$ cat src/rtl/dsp_slice_param.sv
// rtl/dsp_slice_param.sv - parametrised pre-add / multiply / post-add-accumulate DSP slice (optional DSP_SAT_EN saturation)
module dsp_slice_param #(
    parameter int    DATA_W     = 18,
    parameter int    ACC_W      = 48,
    parameter int    INREG      = 1,
    parameter int    MREG       = 1,
    parameter int    PREG       = 1,
    parameter string CARRYINSEL = "OPMODE5",
    parameter string B_INPUT    = "DIRECT"
) (
    input  logic                  CLK,
    input  logic                  RST,
    input  logic                  CEIN,
    input  logic                  CEM,
    input  logic                  CEP,
    input  logic [DATA_W-1:0]     A,
    input  logic [DATA_W-1:0]     B,
    input  logic [DATA_W-1:0]     D,
    input  logic [DATA_W-1:0]     BCIN,
    input  logic [ACC_W-1:0]      C,
    input  logic [ACC_W-1:0]      PCIN,
    input  logic [7:0]            OPMODE,
    input  logic                  CARRYIN,
    input  logic                  VALID_IN,
    output logic [DATA_W-1:0]     BCOUT,
    output logic [2*DATA_W-1:0]   M,
    output logic [ACC_W-1:0]      P,
    output logic [ACC_W-1:0]      PCOUT,
    output logic                  CARRYOUT,
    output logic                  CARRYOUTF,
    output logic                  SATFLAG,
    output logic                  VALID_OUT
);

    localparam bit USE_BCIN    = (B_INPUT == "CASCADE");
    localparam bit USE_CIN_PIN = (CARRYINSEL == "CARRYIN");

    // post-adder control bits carried alongside the product: {sub, z[1:0], x[1:0]}
    localparam int CTL_W = 5;

    // ------------------------------------------------------------------
    // Input stage
    // ------------------------------------------------------------------
    logic [DATA_W-1:0] b_src;
    logic [DATA_W-1:0] a_s;
    logic [DATA_W-1:0] b_s;
    logic [DATA_W-1:0] d_s;
    logic [ACC_W-1:0]  c_s;
    logic [7:0]        op_s;
    logic              cin_pin_s;
    logic              v_in_s;

    assign b_src = USE_BCIN ? BCIN : B;

    if (INREG != 0) begin : g_in_reg
        // Operand/control capture; RST wins over CEIN
        always_ff @(posedge CLK) begin
            if (RST) begin
                a_s       <= '0;
                b_s       <= '0;
                d_s       <= '0;
                c_s       <= '0;
                op_s      <= '0;
                cin_pin_s <= 1'b0;
                v_in_s    <= 1'b0;
            end else if (CEIN) begin
                a_s       <= A;
                b_s       <= b_src;
                d_s       <= D;
                c_s       <= C;
                op_s      <= OPMODE;
                cin_pin_s <= CARRYIN;
                v_in_s    <= VALID_IN;
            end
        end
    end else begin : g_in_comb
        // Input stage bypassed
        always_comb begin
            a_s       = A;
            b_s       = b_src;
            d_s       = D;
            c_s       = C;
            op_s      = OPMODE;
            cin_pin_s = CARRYIN;
            v_in_s    = VALID_IN;
        end
    end

    // ------------------------------------------------------------------
    // Pre-adder, multiplier and {D,A,B} concatenation
    // ------------------------------------------------------------------
    logic [DATA_W-1:0]   pre_sum;
    logic [DATA_W-1:0]   bc;
    logic [2*DATA_W-1:0] mult;
    logic [ACC_W-1:0]    dab;
    logic                cin_sel;
    logic [CTL_W-1:0]    ctl_s;

    // Pre-adder wraps modulo 2^DATA_W; OPMODE[4] chooses what feeds the multiplier
    always_comb begin
        pre_sum = op_s[6] ? (d_s - b_s) : (d_s + b_s);
        bc      = op_s[4] ? pre_sum : b_s;
        mult    = {{DATA_W{1'b0}}, bc} * {{DATA_W{1'b0}}, a_s};
        dab     = ACC_W'({d_s, a_s, b_s});
        cin_sel = USE_CIN_PIN ? cin_pin_s : op_s[5];
        ctl_s   = {op_s[7], op_s[3:0]};
    end

    assign BCOUT = bc;

    // ------------------------------------------------------------------
    // M stage: product plus the controls/operands of the same sample, so a
    // sample's post-add always uses its own OPMODE, C and carry
    // ------------------------------------------------------------------
    logic [2*DATA_W-1:0] m_s;
    logic [CTL_W-1:0]    ctl_m;
    logic [ACC_W-1:0]    c_m;
    logic [ACC_W-1:0]    dab_m;
    logic                cin_m;
    logic                v_m;

    if (MREG != 0) begin : g_m_reg
        // Multiplier register with its aligned controls
        always_ff @(posedge CLK) begin
            if (RST) begin
                m_s   <= '0;
                ctl_m <= '0;
                c_m   <= '0;
                dab_m <= '0;
                cin_m <= 1'b0;
                v_m   <= 1'b0;
            end else if (CEM) begin
                m_s   <= mult;
                ctl_m <= ctl_s;
                c_m   <= c_s;
                dab_m <= dab;
                cin_m <= cin_sel;
                v_m   <= v_in_s;
            end
        end
    end else begin : g_m_comb
        // M stage bypassed
        always_comb begin
            m_s   = mult;
            ctl_m = ctl_s;
            c_m   = c_s;
            dab_m = dab;
            cin_m = cin_sel;
            v_m   = v_in_s;
        end
    end

    assign M = m_s;

    // ------------------------------------------------------------------
    // Post-adder / accumulator
    // ------------------------------------------------------------------
    logic [ACC_W-1:0] p_s;
    logic             co_s;
    logic             sat_s;
    logic             v_p;
    logic [ACC_W-1:0] p_fb;
    logic [ACC_W-1:0] x_mux;
    logic [ACC_W-1:0] z_mux;
    logic [ACC_W:0]   xc;
    logic [ACC_W:0]   sum;
    logic [ACC_W-1:0] p_next;
    logic             sat_hit;

    // Without a P register the feedback would be a combinational loop, so it reads 0
    if (PREG != 0) begin : g_fb
        assign p_fb = p_s;
    end else begin : g_no_fb
        assign p_fb = '0;
    end

    // X/Z selection, ACC_W+1 bit add/subtract and optional clamp
    always_comb begin
        x_mux = '0;
        unique case (ctl_m[1:0])
            2'd0:    x_mux = '0;
            2'd1:    x_mux = ACC_W'(m_s);
            2'd2:    x_mux = p_fb;
            default: x_mux = dab_m;
        endcase
        z_mux = '0;
        unique case (ctl_m[3:2])
            2'd0:    z_mux = '0;
            2'd1:    z_mux = PCIN;
            2'd2:    z_mux = p_fb;
            default: z_mux = c_m;
        endcase
        xc  = {1'b0, x_mux} + {{ACC_W{1'b0}}, cin_m};
        sum = ctl_m[4] ? ({1'b0, z_mux} - xc) : ({1'b0, z_mux} + xc);
`ifdef DSP_SAT_EN
        // bit ACC_W is the carry on add and the borrow on subtract
        sat_hit = sum[ACC_W];
        if (sat_hit) begin
            p_next = ctl_m[4] ? '0 : '1;
        end else begin
            p_next = sum[ACC_W-1:0];
        end
`else
        sat_hit = 1'b0;
        p_next  = sum[ACC_W-1:0];
`endif
    end

    if (PREG != 0) begin : g_p_reg
        // Result register; CARRYOUT keeps the raw bit ACC_W even when clamped
        always_ff @(posedge CLK) begin
            if (RST) begin
                p_s   <= '0;
                co_s  <= 1'b0;
                sat_s <= 1'b0;
                v_p   <= 1'b0;
            end else if (CEP) begin
                p_s   <= p_next;
                co_s  <= sum[ACC_W];
                sat_s <= sat_hit;
                v_p   <= v_m;
            end
        end
    end else begin : g_p_comb
        // P stage bypassed
        always_comb begin
            p_s   = p_next;
            co_s  = sum[ACC_W];
            sat_s = sat_hit;
            v_p   = v_m;
        end
    end

    assign P         = p_s;
    assign PCOUT     = p_s;
    assign CARRYOUT  = co_s;
    assign CARRYOUTF = co_s;
    assign SATFLAG   = sat_s;
    assign VALID_OUT = v_p;

endmodule

$ cat config.mk
export PLATFORM = ihp-sg13g2
export DESIGN_NAME = dsp_slice_param
export DESIGN_NICKNAME = d
export VERILOG_FILES = /design/src/rtl/dsp_slice_param.sv
export SDC_FILE = /design/constraint.sdc
export NUM_CORES = 2
export LEC_CHECK = 0
export ABC_AREA = 1
export BUFFER_PORTS_ARGS = -buffer_cell sg13g2_buf_4
export CAP_MARGIN = 20
export CORE_UTILIZATION = 45
export CTS_CLUSTER_DIAMETER = 60
export DETAILED_ROUTE_END_ITERATION = 10
export GPL_TIMING_DRIVEN = 0
export PLACE_DENSITY = 0.72
export REMOVE_ABC_BUFFERS = 1
export SLEW_MARGIN = 5
export SYNTH_ARGS = -nofsm -noshare
export SYNTH_HDL_FRONTEND = slang
export SYNTH_SLANG_ARGS = --single-unit
$ cat constraint.sdc
create_clock -name CLK -period 7.49 [get_ports CLK]
set_clock_uncertainty 0.2 [all_clocks]
set_input_delay 1.1235 -clock CLK [delete_from_list [all_inputs] [get_ports CLK]]
set_output_delay 1.1235 -clock CLK [all_outputs]
set_load 0.02 [all_outputs]
### Yosys cells after proc, flatten, opt, wreduce, memory -nomap -nowiden

Cells that the tools add are included.

* register bits: 300
* input bits: 183
* output and inout port bits: 154
* word-level logic and storage cells: 32

* add/sub/neg operators: 5
* multipliers: 1
* eq/ne operators: 4
* multiplexer cells: 5
* reduce and logical (&&, ||, !) cells: 2

Operators by type and width (count)
* $pmux W48 S3: 2
* $add A48 B1 Y49: 1
* $add A48 B49 Y49: 1
* $mux W49: 1
* $sub A48 B49 Y49: 1
* $mul A18 B18 Y36: 1
* $mux W18: 2
* $add A18 B18 Y18: 1
* $sub A18 B18 Y18: 1
* $eq A2 B1 Y1 const B: 2
* $eq A2 B2 Y1 const B: 2
* $logic_not A2 Y1: 2

### Logic depth before layout (Yosys ltp)

* depth after elaboration: 5
* depth in mapped cells: 71
* mapped depth without buffers: 69

### Worst setup path before layout

OpenSTA, ideal clock, no wires.

* kind: flip-flop to flip-flop
* start point: register ctl_m[0]
* end point: register co_s, in the netlist CARRYOUT
* library setup time: 126 ps
* arrival time: 4970 ps
* path slack: 2194 ps
* cell stages (with the launch flop): 61
* buffers on the path: 3
* cell sequence: dfrbpq_1 > buf_8 > nand2_2 > buf_8 > inv_4 > nand2_2 > nand3_1 > buf_4 > nand3_1 > nor2_2 > nand2b_2 > nand2b_2 > nor2_2 > nand2b_2 > nor2_2 > xor2_1 > nand3_1 > nand2b_2 > (+25 left out) > nand2b_2 > nor2_2 > nand2_2 > nor2_2 > inv_1 > nand2_1 > xnor2_1 > nor2_2 > nand2b_1 > nor2_1 > nand2_1 > nand2_2 > nand2_1 > nand2_2 > nand3_1 > nand2_2 > xnor2_1 > a21oi_1

* cells in the longest elaborated chain, start to end: 5

Ends and longest elaborated chain
* start: declaration: RTL line 116 `logic [CTL_W-1:0] ctl_m;`
* start signal: assignment: RTL line 134 `ctl_m <= ctl_s;`
* $eq A2 B2 Y1 (tied with other cells): RTL line 180 `unique case (ctl_m[1:0])`
* $pmux W48 S3 *: RTL line 180
* $add A48 B1 Y49 *: RTL line 193 `xc = {1'b0, x_mux} + {{ACC_W{1'b0}}, cin_m};`
* $add A48 B49 Y49 / $sub A48 B49 Y49 (equally long branches): RTL line 194 `sum = ctl_m[4] ? ({1'b0, z_mux} - xc) : ({1'b0, z_mux} + xc);`
* $mux W49 *: RTL line 194
* end signal: assignment: RTL line 219 `co_s <= sum[ACC_W];`
* end: declaration: RTL line 159 `logic co_s;`

Every way passes the cells marked *; elsewhere a longest branch is shown, timed or not.
A chain may end at the register's enable or synchronous reset.

### Worst setup path after layout

* start point: register ctl_m[1]
* end point: register co_s, in the netlist CARRYOUT

The elaborated chain is that of the path after synthesis.

==> summary.txt <==
==================================================================================
Status .............................................................. finished, final reports clean
Worst path buffer plus inverter count ...............................            5
Floorplan die width .................................................     388.9 um
Required arrival time at the worst endpoint .........................      7.46 ns
Arrival time at the worst endpoint ..................................      6.79 ns
Flop and latch count out of synthesis ...............................          300
Clock transition at the registers of the reported paths .............      0.02 ns
Power density over cell area ........................................ 114.6 nW/um^2
Critical path class ................................................. flip-flop to flip-flop
Setup crit start kind ...............................................    flip-flop
Largest fanout on the critical path .................................            8
Via density per instance ............................................        5.801
Worst voltage drop across the vdd grid ..............................      9285 uV
Sink count of the clock tree ........................................          300
Netlist area before placement .......................................  56,350 um^2
Slew at the pin with the worst max-slew slack .......................    0.4677 ns
Number of iterations in the first detailed-routing pass .............            7
Area contributors post-synth ........................................ dfrbpq_1 (26%), nand2_1 (11%), xor2_1 (9.1%), xnor2_1 (6.9%), a21oi_1 (6.6%)
Sequential area share after synthesis ...............................       26.08%
Maximum level of the CTS H-tree .....................................            3
Peak Freq ...........................................................   0.1466 GHz
Family of cells with the greatest summed delay on the critical path . simple AND/OR/NAND/NOR gates
Type of the worst min-delay path .................................... flip-flop to flip-flop
Top-Level Pins ......................................................          337
Initial antenna violation count .....................................            0
Final slew viol count ...............................................            0
Worst max-slew margin expressed relative to the limit ...............       81.35%
Initial standard-cell utilization of the core .......................       45.37%
Total number of tap cells ...........................................            0
Cell chosen for the clock root ......................................       buf_16
Final net count .....................................................        5,727
Hold violation total from the final report ..........................            0
Cells after Synth ...................................................        4,852
Most common cell in the synthesized netlist .........................      nand2_1
Fraction of final layout cells with drive strength greater than 1 ...       10.64%
Final core area utilization .........................................       53.69%
Overall routing resource usage ......................................       12.28%
Storage element area ................................................  14,700 um^2
Mean Syn Cell Area ..................................................   11.61 um^2
CP max stage delay ..................................................      0.23 ns
Dominant synthesized flop cell ......................................     dfrbpq_1
Number of global-route vias before repair ...........................       30,950
Area fraction of the dominant cell type after synthesis .............       26.08%
Relative area change from synthesis to final layout .................       18.32%
Final wirelength ....................................................     147.8 mm
Most used cell, CP ..................................................     nand2b_2
Leftover overflow at the end of global routing ......................            0
Max-cap check violation count .......................................            0
Setup Viol. Count Final .............................................            0
First-pass GRT wire length ..........................................     218.4 mm
Filler cell count ...................................................        7,345
Full die area ....................................................... 151,200 um^2
# DRC ...............................................................            0
Detailed-route via count ............................................       32,380
DRC violation total after the first TritonRoute iteration ...........        2,117
Unrepaired setup endpoints after global routing .....................        false
Worst path slowest cell .............................................        buf_1
Number of warnings printed during yosys synthesis ...................            1
Routability cong. ...................................................       0.5333
Post-route antenna net violation count ..............................            0
Height of the die ...................................................     388.9 um
Share of the clock period used by the worst path after layout .......       91.10%
Least setup slack across all paths after layout .....................    0.6664 ns
Number of buffers created by CTS ....................................           62
Pins over their fanout limit ........................................            0
Std cell rows .......................................................           93
Pin count of the biggest net entering global routing ................            9
Dominant cell type by area after synthesis ..........................     dfrbpq_1
Number of hold buffers added after cts ..............................            0
Area of combinational cells with multiple inputs ....................  36,550 um^2
Pre-CTS setup slack .................................................    0.3990 ns
HPWL after DPL ......................................................     124.7 mm
Time the worst path needs with I/O delays and setup .................     6.824 ns
# diodes ............................................................            0
Commonest cells post-synth .......................................... nand2_1 (836), inv_1 (451), nor2_1 (444)
Postcts setup bufs ..................................................            0
Clock insertion delay at the later pin of the skew report ...........      0.30 ns
Final routed wire length divided by cell count ......................     26.48 um
Category of the worst setup path capture point ......................    flip-flop
Floorplan Core Area ................................................. 124,200 um^2
Static leakage power ................................................      3944 nW
Count of input and output buffers ...................................          316
Cell variety after synth ............................................           38
TritonCTS clock tree ................................................        built
Maximum buffer depth of the clock tree ..............................            3
==================================================================================
-- worst paths after layout --
| path | slack (ns) | cells after the start | start | end |
|---|---|---|---|---|
| min reg2reg | 0.09 | 2 | c_s[47] | c_s[47] |
| min | 0.09 | 2 | c_s[47] | c_s[47] |
| max | 0.67 | 59 | ctl_m[1] | CARRYOUT |
| max reg2reg | 0.67 | 59 | ctl_m[1] | CARRYOUT |
-- report_power, final --
group	switching, W	internal, W	total (W)
logic	0.00173	0.00120	0.00293
clock network	0.000656	0.00156	0.00222
registers	0.000112	0.00238	0.00249
-- final cells by class --
class | instances | share of cell area [%]
inverters | 465 | 3.856
repair buffers | 633 | 10.35
multi-input cells | 3781 | 54.81
clock inverters | 20 | 0.2150
clock buffers | 82 | 5.448
flip-flops and latches | 300 | 22.04
tie cells | 301 | 3.276
-- cells by family after synthesis --
logic type,count (synthesis),synth area share (%)
buffers and inverters,769,9.071
DFF,300,26.08
xor gates and xnor gates,624,16.07
other,2,0.02576
AOI/OAI and AO/OA,930,16.07
and+or+nand+nor,2227,32.68
-- stage by stage --
stage / TNS, ns / hold slack (ns) / area (um^2) / total power, W / std cells
after floorplan: 0 / 0.06832 / 55980 / 0.004641 / 4847
after CTS: 0 / 0.08494 / 66650 / 0.007611 / 5583
after global placement: -0.3318 / 0.07598 / 60570 / 0.005343 / 5163
after detailed placement: 0 / 0.08601 / 62870 / 0.005397 / 5481
after global routing: 0 / 0.09937 / 66670 / 0.008018 / 5582
final: 0 / 0.09209 / 66670 / 0.007639 / 5582
-- sequential cells by signal, indices dropped and copies added (netlist names) --
signal / cells
VALID_OUT: 1
ctl_m: 5
d_s: 18
v_in_s: 1
dab_m: 48
b_s: 18
a_s: 18
CARRYOUT: 1
v_m: 1
P: 48
M: 36
c_s: 48
op_s: 8
cin_m: 1
c_m: 48
-- worst reg2reg max path, delay by kind of cell (launching register included) --
family / cells / stage delay (ns)
AOI/OAI and AO/OA: 1 / 0.08
xor gates and xnor gates: 3 / 0.36
buffers and inverters: 5 / 0.71
DFF: 1 / 0.21
and+or+nand+nor: 50 / 5.09
-- cells in the final DEF (no fill, tap or decap), drive strengths merged, types with 17 or more instances in the layout --
master and instances:
nand2 925, buf 715, nor2 486, inv 485, a21oi 415, nand3 389, o21ai 361, xor2 355
dfrbpq 300, tiehi 300, xnor2 269, nand2b 134, and2 113, nor2b 107, a21o 95, a221oi 43
or2 18, nor3 18, and3 17
-- repair_timing --
item                                    4_1_cts  5_1_grt
resized for setup                             0        7
endpoints found under the hold margin         0        0
endpoints found under the setup margin        0       11
-- layer usage --
metal,vias to the layer above,wire (um),GRT usage (%)
Metal5,-,706,0.1762
Metal3,1023,67330,20.44
Metal2,14490,70920,28.69
Metal1,16850,-,-
Metal4,26,8860,0.5640
(Power assumes the default switching activity.)
